**src/rtl/pb_click_decoder.sv**
```systemverilog
// Push-button click classifier: turns debounced press pulses and the held level
// into single-click, double-click and long-press one-cycle pulses.
module pb_click_decoder #(
    parameter int LONG_TICKS = 110,
    parameter int GAP_TICKS  = 55
) (
    input  logic       Clk_220Hz,
    input  logic       reset,
    input  logic       press_pulse,
    input  logic       pb_level,
    output logic       single_click,
    output logic       double_click,
    output logic       long_press,
    output logic       busy,
    output logic [2:0] state_dbg
);

    typedef enum logic [2:0] {
        IDLE   = 3'd0,
        PRESS1 = 3'd1,
        GAP    = 3'd2,
        PRESS2 = 3'd3,
        HOLD   = 3'd4
    } state_t;

    localparam logic [7:0] LONG_LAST = 8'(LONG_TICKS - 1);
    localparam logic [7:0] GAP_LAST  = 8'(GAP_TICKS - 1);

    state_t     state, state_nx;
    logic [7:0] cnt, cnt_nx;
    logic       single_nx, double_nx, long_nx;

    // State register; pulse outputs are registered alongside the state.
    always_ff @(posedge Clk_220Hz) begin
        if (reset) begin
            state        <= IDLE;
            cnt          <= 8'd0;
            single_click <= 1'b0;
            double_click <= 1'b0;
            long_press   <= 1'b0;
        end else begin
            state        <= state_nx;
            cnt          <= cnt_nx;
            single_click <= single_nx;
            double_click <= double_nx;
            long_press   <= long_nx;
        end
    end

    // Next state; cnt is cleared on every transition so it never wraps.
    always_comb begin
        state_nx = state;
        cnt_nx   = cnt;
        unique case (state)
            IDLE: begin
                if (press_pulse) begin
                    state_nx = PRESS1;
                    cnt_nx   = 8'd0;
                end
            end
            PRESS1: begin
                if (!pb_level) begin
                    state_nx = GAP;
                    cnt_nx   = 8'd0;
                end else if (cnt == LONG_LAST) begin
                    state_nx = HOLD;
                    cnt_nx   = 8'd0;
                end else begin
                    cnt_nx = cnt + 8'd1;
                end
            end
            GAP: begin
                if (press_pulse) begin
                    state_nx = PRESS2;
                    cnt_nx   = 8'd0;
                end else if (cnt == GAP_LAST) begin
                    state_nx = IDLE;
                    cnt_nx   = 8'd0;
                end else begin
                    cnt_nx = cnt + 8'd1;
                end
            end
            PRESS2, HOLD: begin
                if (!pb_level) begin
                    state_nx = IDLE;
                    cnt_nx   = 8'd0;
                end
            end
            default: begin
                state_nx = IDLE;
                cnt_nx   = 8'd0;
            end
        endcase
    end

    // Pulse decode mirrors exactly the transitions that classify a gesture.
    always_comb begin
        single_nx = (state == GAP) && !press_pulse && (cnt == GAP_LAST);
        double_nx = (state == PRESS2) && !pb_level;
        long_nx   = (state == PRESS1) && pb_level && (cnt == LONG_LAST);
    end

    assign busy      = (state != IDLE);
    assign state_dbg = state;

endmodule
```
**config.mk**
```make
export PLATFORM = ihp-sg13g2
export DESIGN_NAME = pb_click_decoder
export DESIGN_NICKNAME = d
export VERILOG_FILES = /design/src/rtl/pb_click_decoder.sv
export SDC_FILE = /design/constraint.sdc
export NUM_CORES = 1
export LEC_CHECK = 0
export ABC_AREA = 1
export BUFFER_PORTS_ARGS = -buffer_cell sg13g2_buf_2
export CAP_MARGIN = 10
export CORE_ASPECT_RATIO = 0.8
export CORE_MARGIN = 35
export CORE_UTILIZATION = 25
export CTS_CLUSTER_SIZE = 4
export DETAILED_ROUTE_END_ITERATION = 12
export HOLD_SLACK_MARGIN = 0.02
export SYNTH_ARGS = -nofsm -noshare
export SYNTH_HDL_FRONTEND = slang
export SYNTH_SLANG_ARGS = --single-unit
```
**constraint.sdc**
```tcl
create_clock -name Clk_220Hz -period 1.2 [get_ports Clk_220Hz]
set_input_delay 0.18 -clock Clk_220Hz [delete_from_list [all_inputs] [get_ports Clk_220Hz]]
set_output_delay 0.18 -clock Clk_220Hz [all_outputs]
set_load 0.01 [all_outputs]
```
# Word level (Yosys, flattened, before mapping)
# Index checks and enable logic that the tools add are counted.
# Widths: inputs -> output; s select.
[word_totals] ramBits=0 latchBits=0 inputBits=4 wordCells=42 memories=0 regBits=14 mem_bits_ro=0
[op_classes] reduce_logical=12 addsub=1 n_eq_ne=10 div=0 muxes=14 n_lt_le_gt_ge=0 shift=0 n_mul=0 bitwise_logic=0
[op_table] op="$mux 8" n=6
[op_table] op="$pmux 8 s4" n=1
[op_table] op="$mux 3" n=6
[op_table] op="$pmux 3 s4" n=1
[op_table] op="$add 8x1->8 const B" n=1
[op_table] op="$eq 8x6->1 const B" n=1
[op_table] op="$eq 8x7->1 const B" n=1
[op_table] op="$eq 3x2->1 const B" n=2
[op_table] op="$ne 3x3->1 const B" n=2
[op_table] op="$logic_and 1x1->1" n=5
[op_table] op="$ne 2x2->1 const B" n=2
[op_table] op="$reduce_and 4->1" n=1
[op_table] op="$eq 3x1->1 const B" n=1
[op_table] op="$eq 3x3->1 const B" n=1
[op_table] op="$logic_not 3->1" n=1
[op_table] op="$reduce_bool 3->1" n=1
[op_table] op="$logic_not 1->1" n=2
[op_table] op="$reduce_and 2->1" n=1
[op_table] op="$reduce_or 2->1" n=1

# Depth between registers and ports, before layout
# Gate-level depths: netlist (run 1).
[depth] word_depth=4 ltp_mapped=9 depth_no_buf=9

# Least setup slack after synthesis (run 1)
# Ideal clock, no wire load.
[synth_timing] path_type="register -> register" start="register state[2], in the netlist state_dbg[2]" end="register cnt[5]" required_time_ns=1.078 synth_period_minus_slack_ns=0.955 setup_slack_ns=0.245 path_stages_with_launch=8 arrival_ns=0.833 n_path_buf=0 cell_sequence="dfrbpq_1 nor2_2 nand2_1 nor2_1 a21oi_2 nand2b_1 nand2b_1 nor2b_1"
[synth_between] elab_chain_cells=4 elab_cells_between_ends=10 cone_classes="eq/ne: 6; mux: 1; reduce/logical: 3"
[synth_rtl] element="from (decl)" line_no="29" text="state_t state, state_nx;"
[synth_rtl] element="from (signal assigned)" line_no="42" text="state <= state_nx;"
[synth_rtl] element="$eq 3x2->1 / $eq 3x3->1 (equally long branches)" line_no="54" text="unique case (state)"
[synth_rtl] element="$reduce_or 2->1" line_no="54"
[synth_rtl] element="$ne 2x2->1 (no source line)"
[synth_rtl] element="$reduce_and 2->1 (no source line)"
[synth_rtl] element="to (signal assigned)" line_no="43" text="cnt <= cnt_nx;"
[synth_rtl] element="to (decl)" line_no="30" text="logic [7:0] cnt, cnt_nx;"
# Parallel ways exist; a longest one is shown, timed or not.
# A chain may end at the register's enable or synchronous reset.

# Worst setup path after layout (run 1)
# Same ends and word-level chain as after synthesis.

==> results of run 1 <==
-- Yosys cell counts --
cell      number
xnor2_1        4
nand2b_1       5
inv_1          8
nand2_2        3
nand4_1        1
inv_2          3
nand3b_1       1
dfrbpq_1      14
inv_4          2
xor2_1         1
tiehi          1
nand2_1       30
nor2_1        10
nor4_1         2
a21oi_2        2
nor2_2         6
nor3_1         3
buf_1          1
nor2b_1        4
a21oi_1        7
nand3_1        6
-- final cells by class --
class	count	area, sq um	share of cell area (%)
Multi-Input combinational cell	85	762	42.3
Sequential cell	14	686	38.1
Timing Repair Buffer	14	122	6.75
Tie cell	14	102	5.64
Inverter	13	87.1	4.83
Clock buffer	3	43.5	2.42
-- sequential cells by signal (all words and copies together), names as in the netlist --
register,flops
state_dbg,3
double_click,1
cnt,8
long_press,1
single_click,1
-- through the flow --
step / hold WS [ns] / cell area, sq um / util (%) / power (mW)
finish: 0.141 / 1800 / 31.9 / 1.40
global route: 0.140 / 1800 / 31.9 / 1.49
CTS: 0.136 / 1800 / 31.9 / 1.41
detailed placement: 0.321 / 1760 / 31.1 / 1.23
global placement: 0.315 / 1760 / 31.1 / 1.24
floorplan: 0.239 / 1640 / - / 1.09
-- final timing paths --
check	start	endpoint	slack [ns]	cells after the start
max	state_dbg[2]	cnt[5]	0.16	8
min	reset	double_click	0.14	2
max reg2reg	state_dbg[2]	cnt[5]	0.16	8
min reg2reg	cnt[7]	cnt[7]	0.33	2
-- power groups by stage --
| stage | Clock, mW | Combinational [mW] | Sequential, mW |
|---|---|---|---|
| after floorplan | 0 | 0.308 | 0.779 |
| after global placement | 0 | 0.465 | 0.779 |
| after detailed placement | 0 | 0.450 | 0.779 |
| after CTS | 0.190 | 0.454 | 0.770 |
| after global routing | 0.206 | 0.511 | 0.777 |
| final | 0.183 | 0.447 | 0.771 |
-- logic make-up (layout without fill, tap and decap cells) --
logic type / Yosys count / after routing
AO/OA/AOI/OAI: 9 / 9
other: 1 / 14
XOR/XNOR: 5 / 5
AND/OR/NAND/NOR: 71 / 71
flip-flops: 14 / 14
buffers and inverters: 14 / 30
-- per-layer routing --
metal   share of wire (%)  GRT usage (%)  wire (um)  up-vias
Metal4              0.040              0          1        0
Metal5                  0              0          0        -
Metal2                 56           4.21       1420      312
Metal1                  -              -          -      411
Metal3                 44           2.81       1090        2
==> flow_summary.toml, run 1 <==
[status]
status = "finished clean"

[power_and_ir_drop]
comb_power_share_pct = 31.9
intPower_mw = 0.992
clkPwrFrac_pct = 13.1
p_sw_mw = 0.409
leakagePower_nw = 245
p_per_area_mw_per_mm2 = 778
ir_worst_vdd_uv = 5970
p_seq_share_pct = 55.0
switching_share_pct = 29.2

[logic_synthesis]
synthTopCellsByArea = "dfrbpq_1, nand2_1, nor2_1"
syn_avg_cell_area_sq_um = 13.6
synth_comb_area_leader = "simple AND/OR/NAND/NOR gates"
synth_area_leader_cell = "dfrbpq_1"
netlist_instances = 114
synth-seq-cells = 14
yosys.area.top_type_share_pct = 44.3
yosys.area_share.simple_pct = 38.5
synth_xor_area_share_pct = 4.68
yosysSeqAreaShare_pct = 44.3
syn-cell-area_sq_mm = 0.00155
synth_mux_area_share_pct = 0
synth_cell_types = 21
yosysWarnings = 1
synth_compound_area_share_pct = 5.97

[global_routing]
grt_usage_pct = 1.72
overflow = 0
grt_start_max_net_pins = 9
grt_pass1_wl_um = 4340
antenna_found_initial = 0
grt_pass1_vias = 765

[route]
routedWlPerCell_um = 17.6
drc = 0
postRouteAntennaNets = 0
firstDrtPassIters = 4
wl_um = 2510
drtIter0Drc = 33
vias = 725
avgViaCountPerCell = 5.07

[floorplanning]
num_tap_cells = 0
dieArea_sq_mm = 0.0222
ios = 11
die_width_um = 158
die_h_um = 140
rows = 17
fp.coreArea_sq_mm = 0.00564
start_util_pct = 27.5

[cells_and_area]
final_cell_mix = "nand2_1, dfrbpq_1, tiehi, buf_2, nor2_1"
diodes = 0
final_common_cell = "nand2_1"
layout.cells.non_filler = 143
drive_gt1_share_pct = 21.0
fill_cells = 383
syn_to_final_growth_pct = 16.3
nets = 149

[setup_path]
slowest_delay_ns = 0.28
cp-start-kind = "register"
cp_max_fo = 8
cp_num_buf_inv = 2
crit_path_frequent_cell = "nand2b_1"
endpoint_kind = "register"
crit_arrival_ns = 1.09
cp.required_ns = 1.25
worst-setup-path-type = "reg2reg"
crit_family = "simple AND/OR/NAND/NOR gates"
crit_slowest_cell = "dfrbpq_1"
path_cells = "inv_4 -> nand3_1 -> nand2_1 -> a21oi_2 -> buf_2 -> nand2b_1 -> nand2b_1 -> nor2b_1"

[clocking]
clk_path_buf_depth = 2
cts_tree = "built"
cts_buffers = 3
cts.repair.resized = 0
clock_sinks = 14
cts_setup_buffers = 0
clockRootBuffer = "buf_4"
holdBufCountCts = 0
htreeDepth = 1
clk_latency_ns = 0.17
clk_pin_slew_ns = 0.05

[place]
placedCellCount = 140
dp_hpwl_um = 2070
post-place-ws_ns = 0.176
gp_routability_congestion = 0.464
portBuffers = 10

[timing]
fanout_violations = 0
rsz0062_at_grt = "no"
fin_crit_ns = 1.04
setup_slack_ns = 0.158
period_share_pct = 86.8
drv_slew = 0
slew_headroom_pct = 92.3
skew_ns = 0.00148
finalHoldViolCount = 0
final.setup.tns_ns = 0
setup_viol_count_final = 0
worst_pin_slew_ns = 0.194
clock.fmax_mhz = 960

[min_path]
holdCritPathClass = "in2reg"

[run]
drv_cap = 0
Note: power is estimated with default switching activity, not from simulation.
==> inputs of run 2 (changes only) <==
Settings changed: CELL_PAD_IN_SITES_DETAIL_PLACEMENT set to 1, CELL_PAD_IN_SITES_GLOBAL_PLACEMENT set to 1, GPL_TIMING_DRIVEN set to 0, PLACE_DENSITY_LB_ADDON set to 0.1.
==> flow_summary.toml, run 2 (same netlist as run 1, synthesis figures left out) <==
[timing]
final.setup.tns_ns = 0
timing.hold.ws_ns = 0.159
skew_ns = 0.00381
fanout_violations = 0
worst_pin_slew_ns = 0.227
finalHoldViolCount = 0
drv_slew = 0
rsz0062_at_grt = "no"
clock.fmax_mhz = 930
fin_crit_ns = 1.07
period_share_pct = 89.6
slew_headroom_pct = 90.9
setup_viol_count_final = 0
setup_slack_ns = 0.125

[setup_path]
r2r_start = "cnt[0]"
crit_arrival_ns = 1.12
crit_slowest_cell = "dfrbpq_1"
endpoint_kind = "register"
slowest_delay_ns = 0.24
worst-setup-path-type = "reg2reg"
path_cells = "nand2_2 -> nor2_1 -> nand2_1 -> nor2_1 -> xnor2_1 -> nand2_1 -> a21oi_1"
reg2reg_depth = 7
worstReg2RegEnd = "cnt[7]"
cp_max_fo = 4
cp.required_ns = 1.25
rrSetupSlack_ns = 0.13
cp-start-kind = "register"

[route]
drc = 0
wl_um = 3050
drt-metal2-wl_um = 1560
avgViaCountPerCell = 5.24
firstDrtPassIters = 4
drtIter0Drc = 23
metal4_length_um = 3
routedWlPerCell_um = 21.6
postRouteAntennaNets = 0
wl_metal3_um = 1480
vias = 739

[power_and_ir_drop]
ir_worst_vdd_uv = 4230
leakagePower_nw = 231
p_per_area_mw_per_mm2 = 793

[min_path]
holdCritPathClass = "in2reg"
min_from = "pb_level"
hold_path_end = "double_click"
hold_depth = 2

[floorplanning]
start_util_pct = 27.5
rows = 17
die_h_um = 140
die_width_um = 158
ios = 11
dieArea_sq_mm = 0.0222
fp.coreArea_sq_mm = 0.00564
num_tap_cells = 0

[cells_and_area]
top_register = "cnt"
final_cell_mix = "nand2_1, tiehi, dfrbpq_1, nor2_1, buf_2"
drive_gt1_share_pct = 22.0
nets = 147
syn_to_final_growth_pct = 15.5
largest_register_ffs = 8
diodes = 0
final_common_cell = "nand2_1"
final_area_sq_mm = 0.00179
final_util_pct = 31.7

[run]
drv_cap = 0

[global_routing]
antenna_found_initial = 0
grt_start_max_net_pins = 9
overflow = 0
grt_pass1_wl_um = 4900
grt_pass1_vias = 820
grt_usage_pct = 1.95

[clocking]
htreeDepth = 1
clk_latency_ns = 0.18
clk_path_buf_depth = 2
cts_setup_buffers = 0
clock_sinks = 14
cts_buffers = 3
clockRootBuffer = "buf_4"
cts_tree = "built"
cts.repair.resized = 0
holdBufCountCts = 0
clk_pin_slew_ns = 0.05

[place]
portBuffers = 9
dp_hpwl_um = 2500
post-place-ws_ns = 0.0411
dpl_cell_area_sq_mm = 0.00174
gp_routability_congestion = 0.481

[status]
status = "finished clean"
run 2: worst max path at each step:
stage	slack, ns	start	cells after the start	to
5_1_grt	0.03	state_dbg[2]	8	cnt[5]
3_3_place_gp	0.08	state_dbg[1]	7	cnt[0]
4_1_cts	0.02	state_dbg[2]	8	cnt[5]
3_5_place_dp	0.04	state_dbg[2]	8	cnt[5]
2_1_floorplan	0.25	state_dbg[2]	7	cnt[5]
6_report	0.13	cnt[0]	7	cnt[7]
run 2: area by class of cell:
| class | count | area, sq um |
|---|---|---|
| Clock buffer | 3 | 43.5 |
| Inverter | 13 | 87.1 |
| Tie cell | 14 | 102 |
| Multi-Input combinational cell | 85 | 762 |
| Sequential cell | 14 | 689 |
| Timing Repair Buffer | 11 | 98.0 |
| Fill cell | 441 | 3860 |
| Buffer | 1 | 7.26 |
run 2: layer usage:
layer | part of all wire (%) | GRT usage [%] | vias up
Metal4 | 0.099 | 0 | 0
Metal3 | 49 | 3.60 | 2
Metal2 | 51 | 4.25 | 329
Metal1 | - | - | 408
Metal5 | 0 | 0 | -
run 2: power breakdown:
| part | switching [mW] | internal, mW |
|---|---|---|
| registers | 0.0634 | 0.716 |
| logic | 0.266 | 0.183 |
| clock network | 0.0973 | 0.0924 |
| total | 0.426 | 0.992 |
run 2: worst max-delay path: cells and delay by family, from the launching register on:
family / cells / cell delay (ns)
xor gates and xnor gates: 1 / 0.11
AOI/OAI and AO/OA: 1 / 0.08
and+or+nand+nor: 5 / 0.50
DFF: 1 / 0.24
run 2: metrics by stage:
stage	instances	total power, mW
final	141	1.42
after global routing	141	1.52
after CTS	141	1.44
after detailed placement	138	1.24
after global placement	136	1.24
after floorplan	127	1.09
==> inputs of run 3 (changes only) <==
Settings changed: ABC_AREA 1 to not set.
==> flow_summary.toml, run 3 <==
[status]
status = "finished clean"

[logic_synthesis]
yosysWarnings = 1
ys.flop_type = "dfrbpq_1"
synth.most_common_cell = "dfrbpq_1"
synthTopCellsByCount = "dfrbpq_1, nand2_1, nor2_1"
synth_cell_types = 24
syn_avg_cell_area_sq_um = 15.6
synthTopCellsByArea = "dfrbpq_1, xor2_1, nand2_1"
syn-cell-area_sq_mm = 0.00145
synth_area_leader_cell = "dfrbpq_1"
yosysSeqAreaShare_pct = 47.2
synth-seq-cells = 14
yosys.area.top_type_share_pct = 47.2
netlist_instances = 93

[timing]
worst_pin_slew_ns = 0.175
period_share_pct = 93.7
setup_viol_count_final = 0
clock.fmax_mhz = 890
slew_headroom_pct = 93.0
setup_slack_ns = 0.0761
fin_crit_ns = 1.12
skew_ns = 0.00390
final.setup.tns_ns = 0
timing.hold.ws_ns = 0.171
drv_slew = 0
finalHoldViolCount = 0
fanout_violations = 0

[place]
dp_hpwl_um = 2380
post-place-ws_ns = -0.0646
placedCellCount = 118
gp_routability_congestion = 0.468
portBuffers = 9

[global_routing]
grt_start_max_net_pins = 9
overflow = 0
grt_pass1_vias = 760
grt_pass1_wl_um = 4800
antenna_found_initial = 0
grt_usage_pct = 1.97

[floorplanning]
dieArea_sq_mm = 0.0215
fp.coreArea_sq_mm = 0.00546
rows = 17
start_util_pct = 26.6
ios = 11
die_width_um = 155
die_h_um = 138
num_tap_cells = 0

[route]
routedWlPerCell_um = 24.2
drtIter0Drc = 29
wl_metal3_um = 1390
drt-metal2-wl_um = 1600
firstDrtPassIters = 4
wl_um = 3000
vias = 707
metal4_length_um = 6
drc = 0
avgViaCountPerCell = 5.70
postRouteAntennaNets = 0

[setup_path]
r2r_start = "state_dbg[2]"
cp_num_buf_inv = 2
path_cells = "buf_8 -> or2_2 -> a21o_1 -> buf_8 -> nand4_1 -> or2_1 -> a221oi_1"
crit_arrival_ns = 1.16
cp_max_fo = 8
endpoint_kind = "register"
worst-setup-path-type = "reg2reg"
crit_path_frequent_cell = "buf_8"
cp-start-kind = "register"
crit_slowest_cell = "dfrbpq_2"
cp.required_ns = 1.24
crit_family = "simple AND/OR/NAND/NOR gates"
critPathLaunch = "state_dbg[2]"
slowest_delay_ns = 0.20

[min_path]
min_from = "reset"
holdCritPathClass = "in2reg"

[clocking]
htreeDepth = 1
clk_latency_ns = 0.18
cts_tree = "built"
clock_sinks = 14
clk_pin_slew_ns = 0.05
clk_path_buf_depth = 2
cts_buffers = 3
holdBufCountCts = 0
clockRootBuffer = "buf_4"

[cells_and_area]
nets = 130
largest_register_ffs = 8
final_util_pct = 32.4
final_cell_mix = "tiehi, dfrbpq_1, nor2_1, nand2_1, buf_2"
drive_gt1_share_pct = 21.0
final_common_cell = "tiehi"
layout.cells.non_filler = 124
diodes = 0
fill_cells = 410
syn_to_final_growth_pct = 21.6
top_register = "cnt"

[power_and_ir_drop]
intPower_mw = 0.821
clkPwrFrac_pct = 19.0
p_seq_share_pct = 65.1
leakagePower_nw = 226
p_sw_mw = 0.199
ir_worst_vdd_uv = 5470
p_per_area_mw_per_mm2 = 577
switching_share_pct = 19.5
comb_power_share_pct = 15.9

[run]
drv_cap = 0
## run 3: area by class of cell
class	instances	area, sq um	area share (%)
clock buffers	3	43.5	2.46
multi-input cells	73	735	41.6
inverters	3	16.3	0.924
repair buffers	15	151	8.52
plain buffers	2	30.8	1.75
tie cells	14	102	5.75
flip-flops and latches	14	689	39.0
## run 3: kinds of logic (layout without fill, tap and decap cells)
group	Yosys count	after routing	share of synthesized area, %
xor gates and xnor gates	7	7	6.99
other	1	14	0.499
buffers and inverters	5	23	2.62
and+or+nand+nor	51	51	31.0
DFF	14	14	47.2
AOI/OAI and AO/OA	15	15	11.7
## run 3: worst paths after layout
kind | to | slack [ns] | depth (start not counted)
setup / recovery | cnt[7] | 0.08 | 7
hold / removal | long_press | 0.17 | 2
setup reg to reg | cnt[7] | 0.08 | 7
hold reg to reg | double_click | 0.30 | 2
## run 3: worst reg2reg max path: stages (launching register included)
cell	delay, ns
dfrbpq_2	0.20
buf_8	0.08
or2_2	0.09
a21o_1	0.13
buf_8	0.09
nand4_1	0.12
or2_1	0.14
a221oi_1	0.13
## run 3: what timing repair did
item	CTS	global route
endpoints found under the setup margin	7	9
gates resized for setup	5	6
pin swaps	1	2
setup buffers	1	2
## run 3: power groups by stage
stage          combinational [mW]  clock [mW]  sequential, mW
6_report                    0.162       0.194           0.664
5_1_grt                     0.180       0.219           0.665
4_1_cts                     0.150       0.203           0.662
3_5_place_dp                0.141           0           0.672
3_3_place_gp                0.127           0           0.678
2_1_floorplan              0.0892           0           0.675
## run 3: stage by stage
stage	total power, mW	cell area, sq um
finish	1.02	1770
CTS	1.01	1720
floorplan	0.764	1550
global placement	0.805	1630
global route	1.06	1770
detailed placement	0.812	1650
## run 3: routing by layer
layer	share of wire (%)	vias up	track usage, %
Metal5	0	-	0
Metal4	0.20	0	0
Metal3	47	4	3.48
Metal2	53	324	4.47
Metal1	-	379	-
